## src/rtl/fns_pkg.sv

```systemverilog
// -----------------------------------------------------------------------------
// fns_pkg
// Shared definitions for the Fibonacci-numeral-system (FNS) forbidden-pattern-
// free encoder:
//   fib(k)      : Fibonacci number, fib(1)=fib(2)=1 (64-bit, usable at
//                 elaboration time)
//   fpf_dw(n)   : binary data width needed to carry every codable value of an
//                 n-bit FPF code, clog2(fib(n+2))
//   fpf_max(n)  : largest codable value of an n-bit FPF code, fib(n+2)-1
//   fpf_state_e : encoder FSM states
// -----------------------------------------------------------------------------
package fns_pkg;

    typedef enum logic [1:0] {
        IDLE = 2'd0,
        RUN  = 2'd1,
        DONE = 2'd2
    } fpf_state_e;

    function automatic logic [63:0] fib(input int k);
        logic [63:0] a;
        logic [63:0] b;
        logic [63:0] t;
        a = 64'd0;  // fib(0)
        b = 64'd1;  // fib(1)
        for (int i = 1; i < k; i++) begin
            t = a + b;
            a = b;
            b = t;
        end
        return (k <= 0) ? 64'd0 : b;
    endfunction

    function automatic int fpf_dw(input int n);
        return $clog2(fib(n + 2));
    endfunction

    function automatic logic [63:0] fpf_max(input int n);
        return fib(n + 2) - 64'd1;
    endfunction

endpackage

```

## src/rtl/fpf_bit_step.sv

```systemverilog
// -----------------------------------------------------------------------------
// fpf_bit_step
// Combinational decision of one FPF code bit at position idx (idx >= 1).
//   residue      : value still to be represented by bits idx..0
//   idx          : bit position being decided
//   upper        : previously decided bit idx+1
//   top          : idx is the most significant code bit (no upper neighbour)
//   code_bit     : decided bit
//   residue_next : residue after removing this bit's weight fib(idx+1)
// -----------------------------------------------------------------------------
module fpf_bit_step
    import fns_pkg::*;
#(
    parameter int N  = 12,
    parameter int DW = fpf_dw(N),
    parameter int IW = $clog2(N)
) (
    input  logic [DW-1:0] residue,
    input  logic [IW-1:0] idx,
    input  logic          upper,
    input  logic          top,
    output logic          code_bit,
    output logic [DW-1:0] residue_next
);

    localparam int TBL = 2 ** IW;

    // Per-position thresholds: below lo the bit must be 0, at or above hi it
    // must be 1; in between either choice is codable, so the bit copies its
    // upper neighbour to avoid creating a 010/101 pattern. Table is padded to
    // a power of two so every idx value addresses a defined entry.
    logic [DW-1:0] lo_tbl [TBL];
    logic [DW-1:0] hi_tbl [TBL];

    generate
        for (genvar gi = 0; gi < TBL; gi++) begin : g_tbl
            if (gi < N) begin : g_used
                assign lo_tbl[gi] = DW'(fib(gi + 1));
                assign hi_tbl[gi] = DW'(fib(gi + 2));
            end else begin : g_pad
                assign lo_tbl[gi] = '0;
                assign hi_tbl[gi] = '0;
            end
        end
    endgenerate

    logic [DW-1:0] lo_thr;
    logic [DW-1:0] hi_thr;

    always_comb begin
        lo_thr = lo_tbl[idx];
        hi_thr = hi_tbl[idx];
        code_bit = 1'b0;
        if (residue >= hi_thr) begin
            code_bit = 1'b1;
        end else if (residue >= lo_thr) begin
            // The top bit has no neighbour above; treating it as 0 makes the
            // rule collapse to "1 iff residue >= fib(N+1)".
            code_bit = upper & ~top;
        end
        // Threshold was checked first, so this never underflows.
        residue_next = code_bit ? (residue - lo_thr) : residue;
    end

endmodule

```

## src/rtl/fpf_encoder_seq.sv

```systemverilog
// -----------------------------------------------------------------------------
// fpf_encoder_seq
// Iterative FNS forbidden-pattern-free encoder: one code bit per clock, MSB
// first, with valid/ready handshakes on both sides.
//   clock      : sole clock
//   reset      : synchronous active-high reset
//   in_valid   : datain valid
//   in_ready   : word can be accepted this cycle
//   datain     : unsigned value, DW = clog2(fib(N+2)) bits
//   out_valid  : codeout/out_err hold a finished result
//   out_ready  : consumer takes the result this cycle
//   codeout    : N-bit FPF codeword
//   out_err    : datain exceeded fib(N+2)-1, codeout saturated to all ones
//   busy       : encoding in progress
// -----------------------------------------------------------------------------
module fpf_encoder_seq
    import fns_pkg::*;
#(
    parameter  int N  = 12,
    localparam int DW = fpf_dw(N)
) (
    input  logic          clock,
    input  logic          reset,
    input  logic          in_valid,
    output logic          in_ready,
    input  logic [DW-1:0] datain,
    output logic          out_valid,
    input  logic          out_ready,
    output logic [N-1:0]  codeout,
    output logic          out_err,
    output logic          busy
);

    localparam int            IW      = $clog2(N);
    localparam logic [DW-1:0] MAXV    = DW'(fpf_max(N));
    localparam logic [IW-1:0] IDX_TOP = IW'(N - 1);
    localparam logic [IW-1:0] IDX_ONE = IW'(1);

    generate
        if (N < 3 || N > 24) begin : g_bad_n
            $error("fpf_encoder_seq: N=%0d outside legal range 3..24", N);
        end
    endgenerate

    fpf_state_e    state_reg, state_next;
    logic [DW-1:0] residue_reg, residue_next;
    logic [IW-1:0] idx_reg, idx_next;
    logic [N-1:0]  code_reg, code_next;
    logic          err_reg, err_next;

    logic          accept;
    logic          load;
    logic          upper_bit;
    logic          step_bit;
    logic [DW-1:0] step_residue;

    assign in_ready  = (state_reg == IDLE) || ((state_reg == DONE) && out_ready);
    assign accept    = in_valid && in_ready;
    assign out_valid = (state_reg == DONE);
    assign busy      = (state_reg == RUN);
    assign codeout   = code_reg;
    assign out_err   = err_reg;

    // Neighbour above the bit being decided.
    always_comb begin
        upper_bit = 1'b0;
        for (int i = 0; i < N - 1; i++) begin
            if (idx_reg == IW'(i)) begin
                upper_bit = code_reg[i + 1];
            end
        end
    end

    fpf_bit_step #(
        .N  (N),
        .DW (DW),
        .IW (IW)
    ) u_step (
        .residue      (residue_reg),
        .idx          (idx_reg),
        .upper        (upper_bit),
        .top          (idx_reg == IDX_TOP),
        .code_bit     (step_bit),
        .residue_next (step_residue)
    );

    always_ff @(posedge clock) begin
        if (reset) begin
            state_reg   <= IDLE;
            residue_reg <= '0;
            idx_reg     <= '0;
            code_reg    <= '0;
            err_reg     <= 1'b0;
        end else begin
            state_reg   <= state_next;
            residue_reg <= residue_next;
            idx_reg     <= idx_next;
            code_reg    <= code_next;
            err_reg     <= err_next;
        end
    end

    always_comb begin
        state_next   = state_reg;
        residue_next = residue_reg;
        idx_next     = idx_reg;
        code_next    = code_reg;
        err_next     = err_reg;
        load         = 1'b0;

        case (state_reg)
            IDLE: begin
                load = accept;
            end
            RUN: begin
                code_next[idx_reg] = step_bit;
                residue_next       = step_residue;
                if (idx_reg == IDX_ONE) begin
                    // What is left (0 or 1) is exactly the weight-1 LSB.
                    code_next[0] = step_residue[0];
                    err_next     = 1'b0;
                    state_next   = DONE;
                end else begin
                    idx_next = idx_reg - IDX_ONE;
                end
            end
            DONE: begin
                if (accept) begin
                    load = 1'b1;
                end else if (out_ready) begin
                    state_next = IDLE;
                end
            end
            default: begin
                state_next = IDLE;
            end
        endcase

        if (load) begin
            if (datain > MAXV) begin
                // Out-of-range words skip encoding and report at once.
                state_next = DONE;
                code_next  = '1;
                err_next   = 1'b1;
            end else begin
                state_next   = RUN;
                residue_next = datain;
                idx_next     = IDX_TOP;
                code_next    = '0;
                err_next     = 1'b0;
            end
        end
    end

endmodule

```

## config.mk

```make
export PLATFORM = asap7
export DESIGN_NAME = fpf_encoder_seq
export DESIGN_NICKNAME = d
export VERILOG_FILES = /design/src/rtl/fns_pkg.sv /design/src/rtl/fpf_bit_step.sv /design/src/rtl/fpf_encoder_seq.sv
export SDC_FILE = /design/constraint.sdc
export NUM_CORES = 1
export LEC_CHECK = 0
export BUFFER_PORTS_ARGS = -buffer_cell BUFx2_ASAP7_75t_R
export CAP_MARGIN = 20
export CORE_ASPECT_RATIO = 0.8
export CORE_MARGIN = 1.2
export CORE_UTILIZATION = 40
export CORNER = TC
export DETAILED_ROUTE_END_ITERATION = 7
export HOLD_SLACK_MARGIN = 6.0
export PLACE_DENSITY_LB_ADDON = 0.08
export SLEW_MARGIN = 5
export SYNTH_ARGS = -nofsm -noshare
export SYNTH_HDL_FRONTEND = slang
export SYNTH_SLANG_ARGS = --single-unit
```

## constraint.sdc

```tcl
# times in ps, capacitances in fF
create_clock -name clock -period 705 [get_ports clock]
set_input_delay 176.25 -clock clock [delete_from_list [all_inputs] [get_ports clock]]
set_output_delay 176.25 -clock clock [all_outputs]
set_load 5 [all_outputs]
```

# Yosys cells after proc, flatten, opt, wreduce, memory -nomap -nowiden
# Memories as Yosys holds them, arrays and structs flattened.
# Cells that the tools add are included.
dict set report word_totals {
  register_bits 28
  out_inout_bits 16
  in_bits 13
  memories 2
  mem_bits_ro 288
  wordCells 89
}
# memory words width rd rd_ports_with_merged_regs write_ports line_no
set mem_list {}
lappend mem_list {{(no name shown)} 16 9 1 0 0 fpf_bit_step.sv:52} ;# hi_thr = hi_tbl[idx];
lappend mem_list {{(no name shown)} 16 9 1 0 0 fpf_bit_step.sv:51} ;# lo_thr = lo_tbl[idx];
dict set report op_classes {
  muxes 44
  eq_ne 17
  order_cmp 6
  n_bitwise 3
  addsub 2
  n_reduce_logical 10
}
# op n
set ops {}
lappend ops {{9-bit two-way mux} 8}
lappend ops {{12-bit two-way mux} 3}
lappend ops {{1-bit two-way mux} 20}
lappend ops {{9-bit >= comparator} 2}
lappend ops {{4-bit by 3-bit equality test with 1-bit output (second input constant)} 4}
lappend ops {{4-bit equality test (second input constant)} 4}
lappend ops {{4-bit two-way mux} 4}
lappend ops {{12-bit bitwise mux} 1}
lappend ops {{2-bit two-way mux} 5}
lappend ops {{9-bit > comparator (second input constant)} 1}
lappend ops {{9-bit subtractor} 1}
lappend ops {{4-bit by 2-bit equality test with 1-bit output (second input constant)} 2}
lappend ops {{3-bit by 1-bit != test with 1-bit output (second input constant)} 2}
lappend ops {{2-bit one-hot mux with 3 select lines} 1}
lappend ops {{5-bit >= comparator (second input constant)} 1}
lappend ops {{4-bit by 5-bit < comparator with 1-bit output (second input constant)} 1}
lappend ops {{4-bit inverter with 5-bit output} 1}
lappend ops {{1-bit demux with 4-bit select} 1}
lappend ops {{4-bit by 1-bit equality test with 1-bit output (second input constant)} 1}
lappend ops {{4-bit by 1-bit >= comparator with 1-bit output (second input constant)} 1}
lappend ops {{4-bit zero test} 1}
lappend ops {{4-bit AND reduction} 1}
lappend ops {{2-bit nonzero test} 2}
lappend ops {{4-bit by 1-bit subtractor with 4-bit output (second input constant)} 1}
lappend ops {{other kinds (11)} 13}

# Depth between registers and ports, before layout
# Gate-level depths: netlist of the first run.
dict set report depth {
  word_depth 19
  depth_mapped 19
  depth_no_buf 17
}

# Hierarchy
# From an unflattened synthesis of the first run, not the netlist that was laid out.
dict set report unflattened {
  cells_unflattened 401
  hier_area_um2 44.659
}
# mod cells_per_inst seq_area_each_um2 instances area_each_um2
set by_module_without_submodules {}
lappend by_module_without_submodules {fpf_encoder_seq 207 8.165 1 24.130}
lappend by_module_without_submodules {fpf_bit_step 194 0.000 1 20.529}

# Least setup slack after synthesis of the first run
# OpenSTA, ideal clock, no wires.
dict set report synth_path {
  kind {reg-to-reg}
  from {register idx_reg[2]}
  to {register code_reg[1] (netlist: codeout[1])}
  synth_period_minus_slack_ps 592.7
  stages_incl_launch_ff 20
  t_arrival_ps 572.3
  t_required_ps 684.6
  setup_time_ps 20.4
  n_path_buf 3
  slack_ps 112.3
  cell_sequence {DFFHQNx1 BUFx6f BUFx2 AND2x2 AND2x2 AO21x1 NAND2x1 OA211x2 AND2x2 FAx1 INVx1 FAx1 FAx1 OA33x2 OA21x2 OA21x2 AO21x1 BUFx6f OA211x2 AOI211x1}
}
dict set report synth_via {
  elab_chain_len 18
  elab_cells_between_ends 44
  cone_classes {order compare (4); eq/ne (11); mux (22); bitwise (3); reduce/logical (2); memory (2)}
}
# element line_no
set synth_rtl {}
lappend synth_rtl {{start, declared} fpf_encoder_seq.sv:47} ;# logic [IW-1:0] idx_reg, idx_next;
lappend synth_rtl {{start signal, assigned} fpf_encoder_seq.sv:97} ;# idx_reg <= idx_next;
lappend synth_rtl {{4-bit zero test} fpf_encoder_seq.sv:68} ;# if (idx_reg == IW'(i)) begin
lappend synth_rtl {{1-bit two-way mux (11 in series)} fpf_encoder_seq.sv:68}
lappend synth_rtl {{1-bit AND} fpf_bit_step.sv:59} ;# code_bit = upper & ~top;
lappend synth_rtl {{1-bit two-way mux} fpf_bit_step.sv:56} ;# end else if (residue >= lo_thr) begin
lappend synth_rtl {{1-bit two-way mux} fpf_bit_step.sv:54} ;# if (residue >= hi_thr) begin
lappend synth_rtl {{12-bit bitwise mux *} fpf_encoder_seq.sv:116} ;# code_next[idx_reg] = step_bit;
lappend synth_rtl {{12-bit two-way mux *} fpf_encoder_seq.sv:111} ;# case (state_reg)
lappend synth_rtl {{12-bit two-way mux *} fpf_encoder_seq.sv:139} ;# if (load) begin
lappend synth_rtl {{end signal, assigned} fpf_encoder_seq.sv:98} ;# code_reg <= code_next;
lappend synth_rtl {{end, declared} fpf_encoder_seq.sv:48} ;# logic [N-1:0] code_reg, code_next;
# Mark *: on every way between the ends. The rest lies on a longest branch, timed or not. The select of a mux whose other input is x is not followed.
# A chain may end at the register's enable or synchronous reset.

# Worst setup path after layout of the first run
dict set report layout_path {
  from {register idx_reg[1]}
  to {register code_reg[1] (netlist: codeout[1])}
}
# The elaborated chain is that of the path after synthesis.

==> results of run 1 <==
layer usage:
metal	part of all wire (%)	GRT usage, %
M2	43	20.7
M3	45	14.9
M4	10	2.33
M5	1.4	1.05
M6	0	0
M7	0	0
final timing paths:
path                                 start          to  slack, ps  cells after the start
worst max register to register  idx_reg[1]  codeout[1]         96                     15
worst max-delay path            idx_reg[1]  codeout[1]         96                     15
worst min-delay path            codeout[9]  codeout[9]         63                      1
worst min register to register  codeout[9]  codeout[9]         63                      1
through the flow:
stage / util [%] / cell area (sq um) / total power [mW]
after floorplan: - / 40.0 / 0.186
after global placement: 42.8 / 41.1 / 0.195
after detailed placement: 42.8 / 41.1 / 0.195
after CTS: 43.2 / 41.5 / 0.219
after global routing: 43.2 / 41.5 / 0.228
final: 43.2 / 41.5 / 0.219
cell usage after synthesis (all sizes together), types with 2 or more instances:
cell | number | area, sq um
INV | 35 | 1.66
BUF | 33 | 3.16
AO21 | 32 | 2.81
OA21 | 31 | 3.16
DFFHQN | 28 | 8.16
AND3 | 23 | 2.04
NAND2 | 23 | 2.07
OR3 | 18 | 1.57
AND2 | 15 | 1.37
OA211 | 15 | 1.75
NOR2 | 12 | 1.05
AO32 | 11 | 1.28
AOI21 | 10 | 1.17
AOI211 | 8 | 1.40
AND4 | 6 | 0.612
OR2 | 6 | 0.525
OAI21 | 5 | 0.583
OA33 | 4 | 0.583
XNOR2 | 4 | 0.642
XOR2 | 4 | 0.642
AO221 | 3 | 0.437
FA | 3 | 0.612
NOR3 | 3 | 0.481
OR4 | 3 | 0.306
AND5 | 2 | 0.233
AO22 | 2 | 0.262
OA22 | 2 | 0.292
cell type report:
cell class	instances	area share, %
sequential	28	19.7
inverter	35	4.00
multi-input combinational	251	64.9
clock buffer	4	1.02
timing repair buffer	32	5.90
tap	64	4.49
power breakdown:
part / switching, mW / internal (mW)
sequential: 0.0107 / 0.0559
clock: 0.0152 / 0.0104
combinational: 0.0668 / 0.0599
logic make-up (layout without fill, tap and decap cells):
kind of cell               count (synthesis)  after routing  share of synthesized area [%]
adders and majority gates                  3              3                           1.53
AOI/OAI and AO/OA                        128            128                           36.7
xor gates and xnor gates                   8              8                           3.21
and+or+nand+nor                          112            112                           26.1
buffers and inverters                     68             71                           12.1
DFF                                       28             28                           20.4
==> results.json, run 1 <==
{
  "clock_latency_ps": 57,
  "period_needed_ps": 609,
  "grt_pass1_vias": 2865,
  "cts-buffers-inserted": 3,
  "cts_setup_buffers": 0,
  "num_rows": 32,
  "dieArea_sq_um": 154,
  "tightest_slew_ps": 151,
  "ys_warn_count": 1,
  "vdd_drop_max_v": 0.00129,
  "p_leak_nw": 34.1,
  "ys.flop_type": "DFFHQNx1",
  "grt_setup_unrepaired": "false",
  "cp_slowest_cell": "DFFHQNx1",
  "grt_max_degree": 28,
  "critical_path_peak_fanout": 26,
  "synthArstFlopShare_pct": 0,
  "drt-initial-drc-count": 65,
  "cp_cell_sequence": "BUFx3 > NOR2x1 > OAI21x1 > OA211x2 > AND2x2 > FAx1 > INVx1 > FAx1 > FAx1 > OA33x2 > OA21x2 > OA21x2 > AO21x1 > OA211x2 > AOI211x1",
  "min_path_type": "flip-flop to flip-flop",
  "area_growth_pct": 3.94,
  "max_clock_freq_mhz": 1640,
  "dp_hpwl_um": 729,
  "setup-tns-final_ps": 0,
  "finalWirelength_um": 996,
  "cts_root_buffer": "BUFx4",
  "synth_seq_area_share_pct": 20.4,
  "endpoint_kind": "flip-flop",
  "dp.cells": 410,
  "m4_length_um": 103,
  "drtPass1Iterations": 4,
  "place_ws_ps": 103,
  "hold_viol_final": 0,
  "crit_type": "flip-flop to flip-flop",
  "fill_cells": 503,
  "wl_m3_um": 449,
  "antenna_left": 0,
  "critPathRequiredTime_ps": 747,
  "clkTransAtPathRegs_ps": 30,
  "via_count": 3272,
  "largest_reg_flops": 12,
  "diodes": 0,
  "crit_arrival_ps": 651,
  "yosysUniqueCellTypes": 44,
  "cts_tree": "done",
  "die_h_um": 11.3,
  "wl_m2_um": 429,
  "clock_sinks": 28,
  "cts_hold_buf": 0,
  "maxSlewHeadroom_pct": 52.8,
  "worst_slack_ps": 96.1,
  "finalSetupViolations": 0,
  "start_util_pct": 41.6,
  "slew_violations": 0,
  "synth-seq-cells": 28,
  "ctsResizeCount": 0,
  "synth_area_sq_um": 40.0,
  "power_density_nw_per_um2": 5270,
  "status": "completed",
  "fin_skew_ps": 4.00,
  "start_kind": "flip-flop",
  "grt_pass1_wl_um": 1550,
  "grt-ovfl-total": 0,
  "track_usage_pct": 8.04,
  "chipWidth_um": 13.6,
  "cp_top_family": "compound AO/OA/AOI/OAI gates",
  "fin_crit_sh_pct": 86.4,
  "port_buffers": 28,
  "routabilityCongestion": 0.590,
  "timing.critical_path.mode_cell": "FAx1",
  "vias_per_cell": 7.90,
  "multi_input_area_sq_um": 27.0,
  "final_cells": 414,
  "ff_latch_area_sq_um": 8.16,
  "syn_inst": 347,
  "syn_area_per_cell_sq_um": 0.115,
  "layout_common_cells": "31 x INVx1, 31 x OA21x2, 31 x AO21x1",
  "critPathBufInv": 2,
  "final_nets": 367,
  "drv_cap": 0,
  "avgRoutedWirePerCell_um": 2.41,
  "hold_ws_ps": 62.6,
  "core_area_sq_um": 96.1,
  "htree_levels": 1,
  "cts_buffer_depth": 2,
  "cpPeakStageDelay_ps": 70,
  "num_io_pins": 29,
  "layout-drive-gt1-share_pct": 36.6,
  "synth_nets": 363,
  "drc_errors": 0
}
(Power assumes the default switching activity.)
==> run 2: changes to the inputs <==
--- a/config.mk
+++ b/config.mk
@@ -14,7 +14,10 @@
 export DETAILED_ROUTE_END_ITERATION = 7
 export HOLD_SLACK_MARGIN = 6.0
 export PLACE_DENSITY_LB_ADDON = 0.08
-export SLEW_MARGIN = 5
+export SETUP_SLACK_MARGIN = 2.0
+export SLEW_MARGIN = 20
 export SYNTH_ARGS = -nofsm -noshare
 export SYNTH_HDL_FRONTEND = slang
+export SYNTH_HIERARCHICAL = 1
+export SYNTH_MINIMUM_KEEP_SIZE = 0
 export SYNTH_SLANG_ARGS = --single-unit
==> run 2 against run 1 <==
Cell count up 14%. Clock skew up 0.67 ps. Wire length up 7.1%. Worst setup slack better by 16 ps. Critical path depth unchanged. Via count up 12%. Fmax up 2.7%. Sequential cell count unchanged. Critical path type unchanged.
==> results.json, run 2 <==
{
  "cts_hold_buf": 0,
  "cts_root_buffer": "BUFx4",
  "grt_setup_unrepaired": "false",
  "fill_cells": 605,
  "multi_input_area_sq_um": 31.2,
  "final_common_cell": "OA21x2",
  "synthArstFlopShare_pct": 0,
  "synth_top_area_cell": "DFFHQNx1",
  "max_clock_freq_mhz": 1690,
  "diodes": 0,
  "ff_latch_area_sq_um": 8.16,
  "layout-drive-gt1-share_pct": 44.1,
  "power_density_nw_per_um2": 5660,
  "grt-ovfl-total": 0,
  "min_path_type": "flip-flop to flip-flop",
  "ys.flop_type": "DFFHQNx1",
  "yosys.area.top_type_share_pct": 18.3,
  "start_util_pct": 41.5,
  "drv_cap": 0,
  "core_area_sq_um": 108,
  "critical_path_peak_fanout": 23,
  "period_needed_ps": 593,
  "setup-tns-final_ps": 0,
  "layout_common_cells": "44 x OA21x2, 41 x INVx1, 29 x AO21x1, 29 x OR3x1",
  "htree_levels": 1,
  "track_usage_pct": 7.72,
  "syn_area_per_cell_sq_um": 0.111,
  "maxSlewHeadroom_pct": 51.6,
  "vias_per_cell": 7.71,
  "avgRoutedWirePerCell_um": 2.25,
  "start_kind": "flip-flop",
  "synth_nets": 415,
  "slew_violations": 0,
  "critPathRequiredTime_ps": 760,
  "fin_crit_sh_pct": 84.1,
  "syn_inst": 401,
  "finalSetupViolations": 0,
  "total_power_mw": 0.263,
  "synth-seq-cells": 28,
  "dp_hpwl_um": 797,
  "fin_skew_ps": 4.67,
  "area_growth_pct": 4.05,
  "vdd_drop_max_v": 0.00124,
  "grt_max_degree": 27,
  "clock_sinks": 28,
  "fin_util_pct": 43.2,
  "tightest_slew_ps": 155,
  "cp_slowest_cell": "DFFHQNx1",
  "cts-buffers-inserted": 3,
  "synth_most_common_cell": "OA21x2",
  "port_buffers": 28,
  "hold_viol_final": 0,
  "ys_warn_count": 33,
  "hold_ws_ps": 69.1,
  "antenna_left": 0,
  "clkTransAtPathRegs_ps": 32,
  "synth_area_sq_um": 44.7,
  "num_rows": 34,
  "status": "completed",
  "synth_seq_area_share_pct": 18.3,
  "finalWirelength_um": 1070,
  "final_nets": 421,
  "drtPass1Iterations": 4,
  "via_count": 3654,
  "synth.area.top_cells": "DFFHQNx1 18%, OA21x2 10%, OA211x2 7.3%, AO21x1 5.7%, OR3x1 5.7%",
  "grt_pass1_vias": 3126,
  "largest_reg_flops": 12,
  "cts_buffer_depth": 2,
  "crit_arrival_ps": 648,
  "dieArea_sq_um": 168,
  "grt_pass1_wl_um": 1660,
  "drt-initial-drc-count": 58,
  "p_leak_nw": 38.6,
  "drc_errors": 0,
  "chipWidth_um": 14.2,
  "yosys-top-cells-count": "44 x OA21x2, 41 x INVx1, 29 x AO21x1, 29 x OR3x1",
  "clock_latency_ps": 58,
  "cpPeakStageDelay_ps": 87,
  "cts_setup_buffers": 0,
  "endpoint_kind": "flip-flop",
  "routabilityCongestion": 0.590,
  "die_h_um": 11.9,
  "yosysUniqueCellTypes": 39,
  "ctsResizeCount": 0,
  "cp_cell_sequence": "INVx2 > BUFx3 > AO221x1 > FAx1 > INVx1 > OA22x2 > OA21x2 > AO222x2 > OA211x2 > XOR2x2 > OA21x2 > XNOR2x2 > OR3x1 > AO21x1 > OA211x2",
  "num_io_pins": 29,
  "cts_tree": "done",
  "crit_type": "flip-flop to flip-flop"
}
run 2: cell count changes after synthesis, moves of 10 or more:
cell	change
OA21x2	+13
OA211x2	+13
OR3x1	+11
INVx1	+10
run 2: report_power, final:
part	leakage (nW)	switching [mW]	total, mW	internal (mW)
Clock	0.435	0.0154	0.0238	0.00842
Sequential	6.33	0.00571	0.0624	0.0567
Combinational	31.9	0.0854	0.177	0.0912
Total	38.6	0.106	0.263	0.156
run 2: per-layer routing:
| metal | GRT usage [%] | share of wire (%) | wire [um] | vias to the layer above |
|---|---|---|---|---|
| M4 | 2.42 | 9.6 | 102 | 21 |
| M2 | 21.7 | 48 | 511 | 1983 |
| M3 | 12.7 | 41 | 441 | 216 |
| M1 | - | - | - | 1434 |
| M6 | 0 | 0 | 0 | 0 |
| M5 | 0.756 | 1.1 | 12 | 0 |
| M7 | 0 | 0 | 0 | - |
run 2: worst max-delay path, delay by kind of cell (launching register included):
family	cells	cell delay [ps]
AO/OA/AOI/OAI	8	245
buffers and inverters	3	122
flip-flops	1	87
XOR/XNOR	2	69
adder cells (fa/ha/maj)	1	34
AND/OR/NAND/NOR	1	28
run 2: area by class of cell:
class                   instances  share of cell area, %
well taps                      68                   4.27
repair buffers                 35                   5.71
clock inverters                 1                  0.157
inverters                      46                   4.49
clock buffers                   3                  0.659
multi-input cells             293                   67.1
flip-flops and latches         28                   17.6
run 2: kinds of logic (layout without fill, tap and decap cells):
family | after synthesis | in the layout | share of synthesized area (%)
AOI/OAI and AO/OA | 138 | 138 | 34.5
DFF | 28 | 28 | 18.3
buffers and inverters | 80 | 85 | 11.9
adders and majority gates | 4 | 4 | 1.34
and+or+nand+nor | 132 | 132 | 27.1
xor gates and xnor gates | 19 | 19 | 6.86
run 2: worst paths after layout:
path,start,end,slack (ps),cells after the start
max,idx_reg[2],residue_reg[6],112,15
min reg2reg,out_err,out_err,69,3
max reg2reg,idx_reg[2],residue_reg[6],112,15
min,out_err,out_err,69,3
run 2: per-stage QoR:
| stage | cell area, sq um | setup WS (ps) | instances |
|---|---|---|---|
| after floorplan | 44.7 | 125 | 401 |
| after global placement | 46.1 | 123 | 470 |
| after detailed placement | 46.1 | 117 | 470 |
| after CTS | 46.5 | 115 | 474 |
| after global routing | 46.5 | 95.3 | 474 |
| final | 46.5 | 112 | 474 |
==> run 3: changes to the inputs <==
==> constraint.sdc (replaced) <==
# times in ps, capacitances in fF
create_clock -name clock -period 615 [get_ports clock]
set_input_delay 153.75 -clock clock [delete_from_list [all_inputs] [get_ports clock]]
set_output_delay 153.75 -clock clock [all_outputs]
set_load 5 [all_outputs]
==> run 3 against run 2 <==
Critical path depth rose by 1. Clock power rose by 21%. Non-clock buffer count rose by 3. Wire length rose by 0.28%. Global-route usage rose by 0.067 points. Sequential power rose by 14%. Clock skew fell by 1.0 ps.
==> results.json, run 3 (synthesis gave the netlist of run 2 again) <==
{
  "status": "completed",
  "hold_viol_final": 0,
  "fin_util_pct": 43.6,
  "clock_latency_ps": 56,
  "fin_skew_ps": 3.66,
  "avgRoutedWirePerCell_um": 2.24,
  "final_nets": 424,
  "drtPass1Iterations": 5,
  "start_util_pct": 41.5,
  "layout-drive-gt1-share_pct": 44.5,
  "tightest_slew_ps": 158,
  "grt_pass1_vias": 3225,
  "dp_hpwl_um": 812,
  "min_path_type": "flip-flop to flip-flop",
  "critPathRequiredTime_ps": 670,
  "clkTransAtPathRegs_ps": 30,
  "max_clock_freq_mhz": 1750,
  "drt-initial-drc-count": 92,
  "period_needed_ps": 571,
  "drc_errors": 0,
  "critical_path_peak_fanout": 13,
  "diodes": 0,
  "die_h_um": 11.9,
  "vias_per_cell": 7.70,
  "core_area_sq_um": 108,
  "maxSlewHeadroom_pct": 50.6,
  "largest_reg_flops": 12,
  "layout_common_cells": "44 x OA21x2, 41 x INVx1, 29 x AO21x1, 29 x OR3x1",
  "crit_arrival_ps": 627,
  "ctsResizeCount": 0,
  "htree_levels": 1,
  "cts_setup_buffers": 0,
  "clock_sinks": 28,
  "cts_root_buffer": "BUFx4",
  "hold_ws_ps": 68.9,
  "antenna_left": 0,
  "reg2reg_from": "idx_reg[3]",
  "drv_cap": 0,
  "fin_crit_sh_pct": 92.9,
  "port_buffers": 28,
  "routabilityCongestion": 0.609,
  "chipWidth_um": 14.2,
  "vdd_drop_max_v": 0.00159,
  "endpoint_kind": "flip-flop",
  "cts_buffer_depth": 2,
  "finalSetupViolations": 0,
  "start_kind": "flip-flop",
  "fill_cells": 579,
  "cts_tree": "done",
  "area_growth_pct": 5.12,
  "grt_pass1_wl_um": 1680,
  "hold_start": "out_err",
  "grt_max_degree": 28,
  "p_leak_nw": 39.6,
  "power_density_nw_per_um2": 6480,
  "slew_violations": 0,
  "num_io_pins": 29,
  "crit_path_start": "idx_reg[3]",
  "cts_hold_buf": 0,
  "dieArea_sq_um": 168,
  "via_count": 3673,
  "grt-ovfl-total": 0,
  "num_rows": 34,
  "cts-buffers-inserted": 3,
  "track_usage_pct": 7.78,
  "crit_type": "flip-flop to flip-flop",
  "finalWirelength_um": 1070,
  "setup-tns-final_ps": 0,
  "grt_setup_unrepaired": "false",
  "final_common_cell": "OA21x2"
}
[run 3: changes by cell type in the layout (fill, tap and decap cells not counted)]
cell    delta
BUFx4f     +1
INVx3      -1
BUFx6f     +3
[run 3: per-stage QoR]
stage | power (mW) | worst slack, ps | instance area [sq um] | std cells
finish | 0.304 | 43.7 | 46.9 | 477
global route | 0.316 | 31.0 | 46.9 | 477
CTS | 0.305 | 47.0 | 46.9 | 477
detailed placement | 0.277 | 48.5 | 46.5 | 473
global placement | 0.278 | 53.8 | 46.5 | 473
floorplan | 0.266 | 35.1 | 44.7 | 401
[run 3: cell type report]
cell class | instances | area [sq um] | share of cell area (%)
Sequential cell | 28 | 8.16 | 17.4
Timing Repair Buffer | 38 | 3.09 | 6.58
Tap cell | 68 | 1.98 | 4.22
Clock buffer | 4 | 0.423 | 0.901
Multi-Input combinational cell | 293 | 31.2 | 66.5
Inverter | 46 | 2.08 | 4.44
[run 3: critical path, cell delays in order (launching register included)]
cell	delay [ps]
DFFHQNx1	80
INVx2	38
NAND2x1	37
NAND2x1	18
AO221x1	40
FAx1	34
INVx1	19
OA22x2	28
OA21x2	19
AO222x2	41
OA211x2	39
XOR2x2	35
OA21x2	22
XNOR2x2	34
OR3x1	28
AO21x1	20
OA211x2	34
[run 3: path summary, 6_finish.rpt]
| kind | to | slack (ps) | cells past startpoint |
|---|---|---|---|
| worst max register to register | residue_reg[6] | 44 | 16 |
| worst min register to register | out_err | 69 | 3 |
| worst min-delay path | out_err | 69 | 3 |
| worst max-delay path | residue_reg[6] | 44 | 16 |
[run 3: routing by layer]
layer	track usage [%]	routed length (um)	up-vias	share of wire, %
M7	0	0	-	0
M4	2.47	92	19	8.6
M2	21.5	520	2032	49
M1	-	-	1439	-
M6	0	0	0	0
M5	0.832	14	0	1.3
M3	13.1	443	183	41
[run 3: report_power, final]
group | switching, mW | leakage [nW] | total (mW) | internal [mW]
clock | 0.0168 | 0.495 | 0.0288 | 0.0119
sequential | 0.00631 | 6.33 | 0.0714 | 0.0650
combinational | 0.0983 | 32.7 | 0.204 | 0.106
total | 0.121 | 39.6 | 0.304 | 0.183
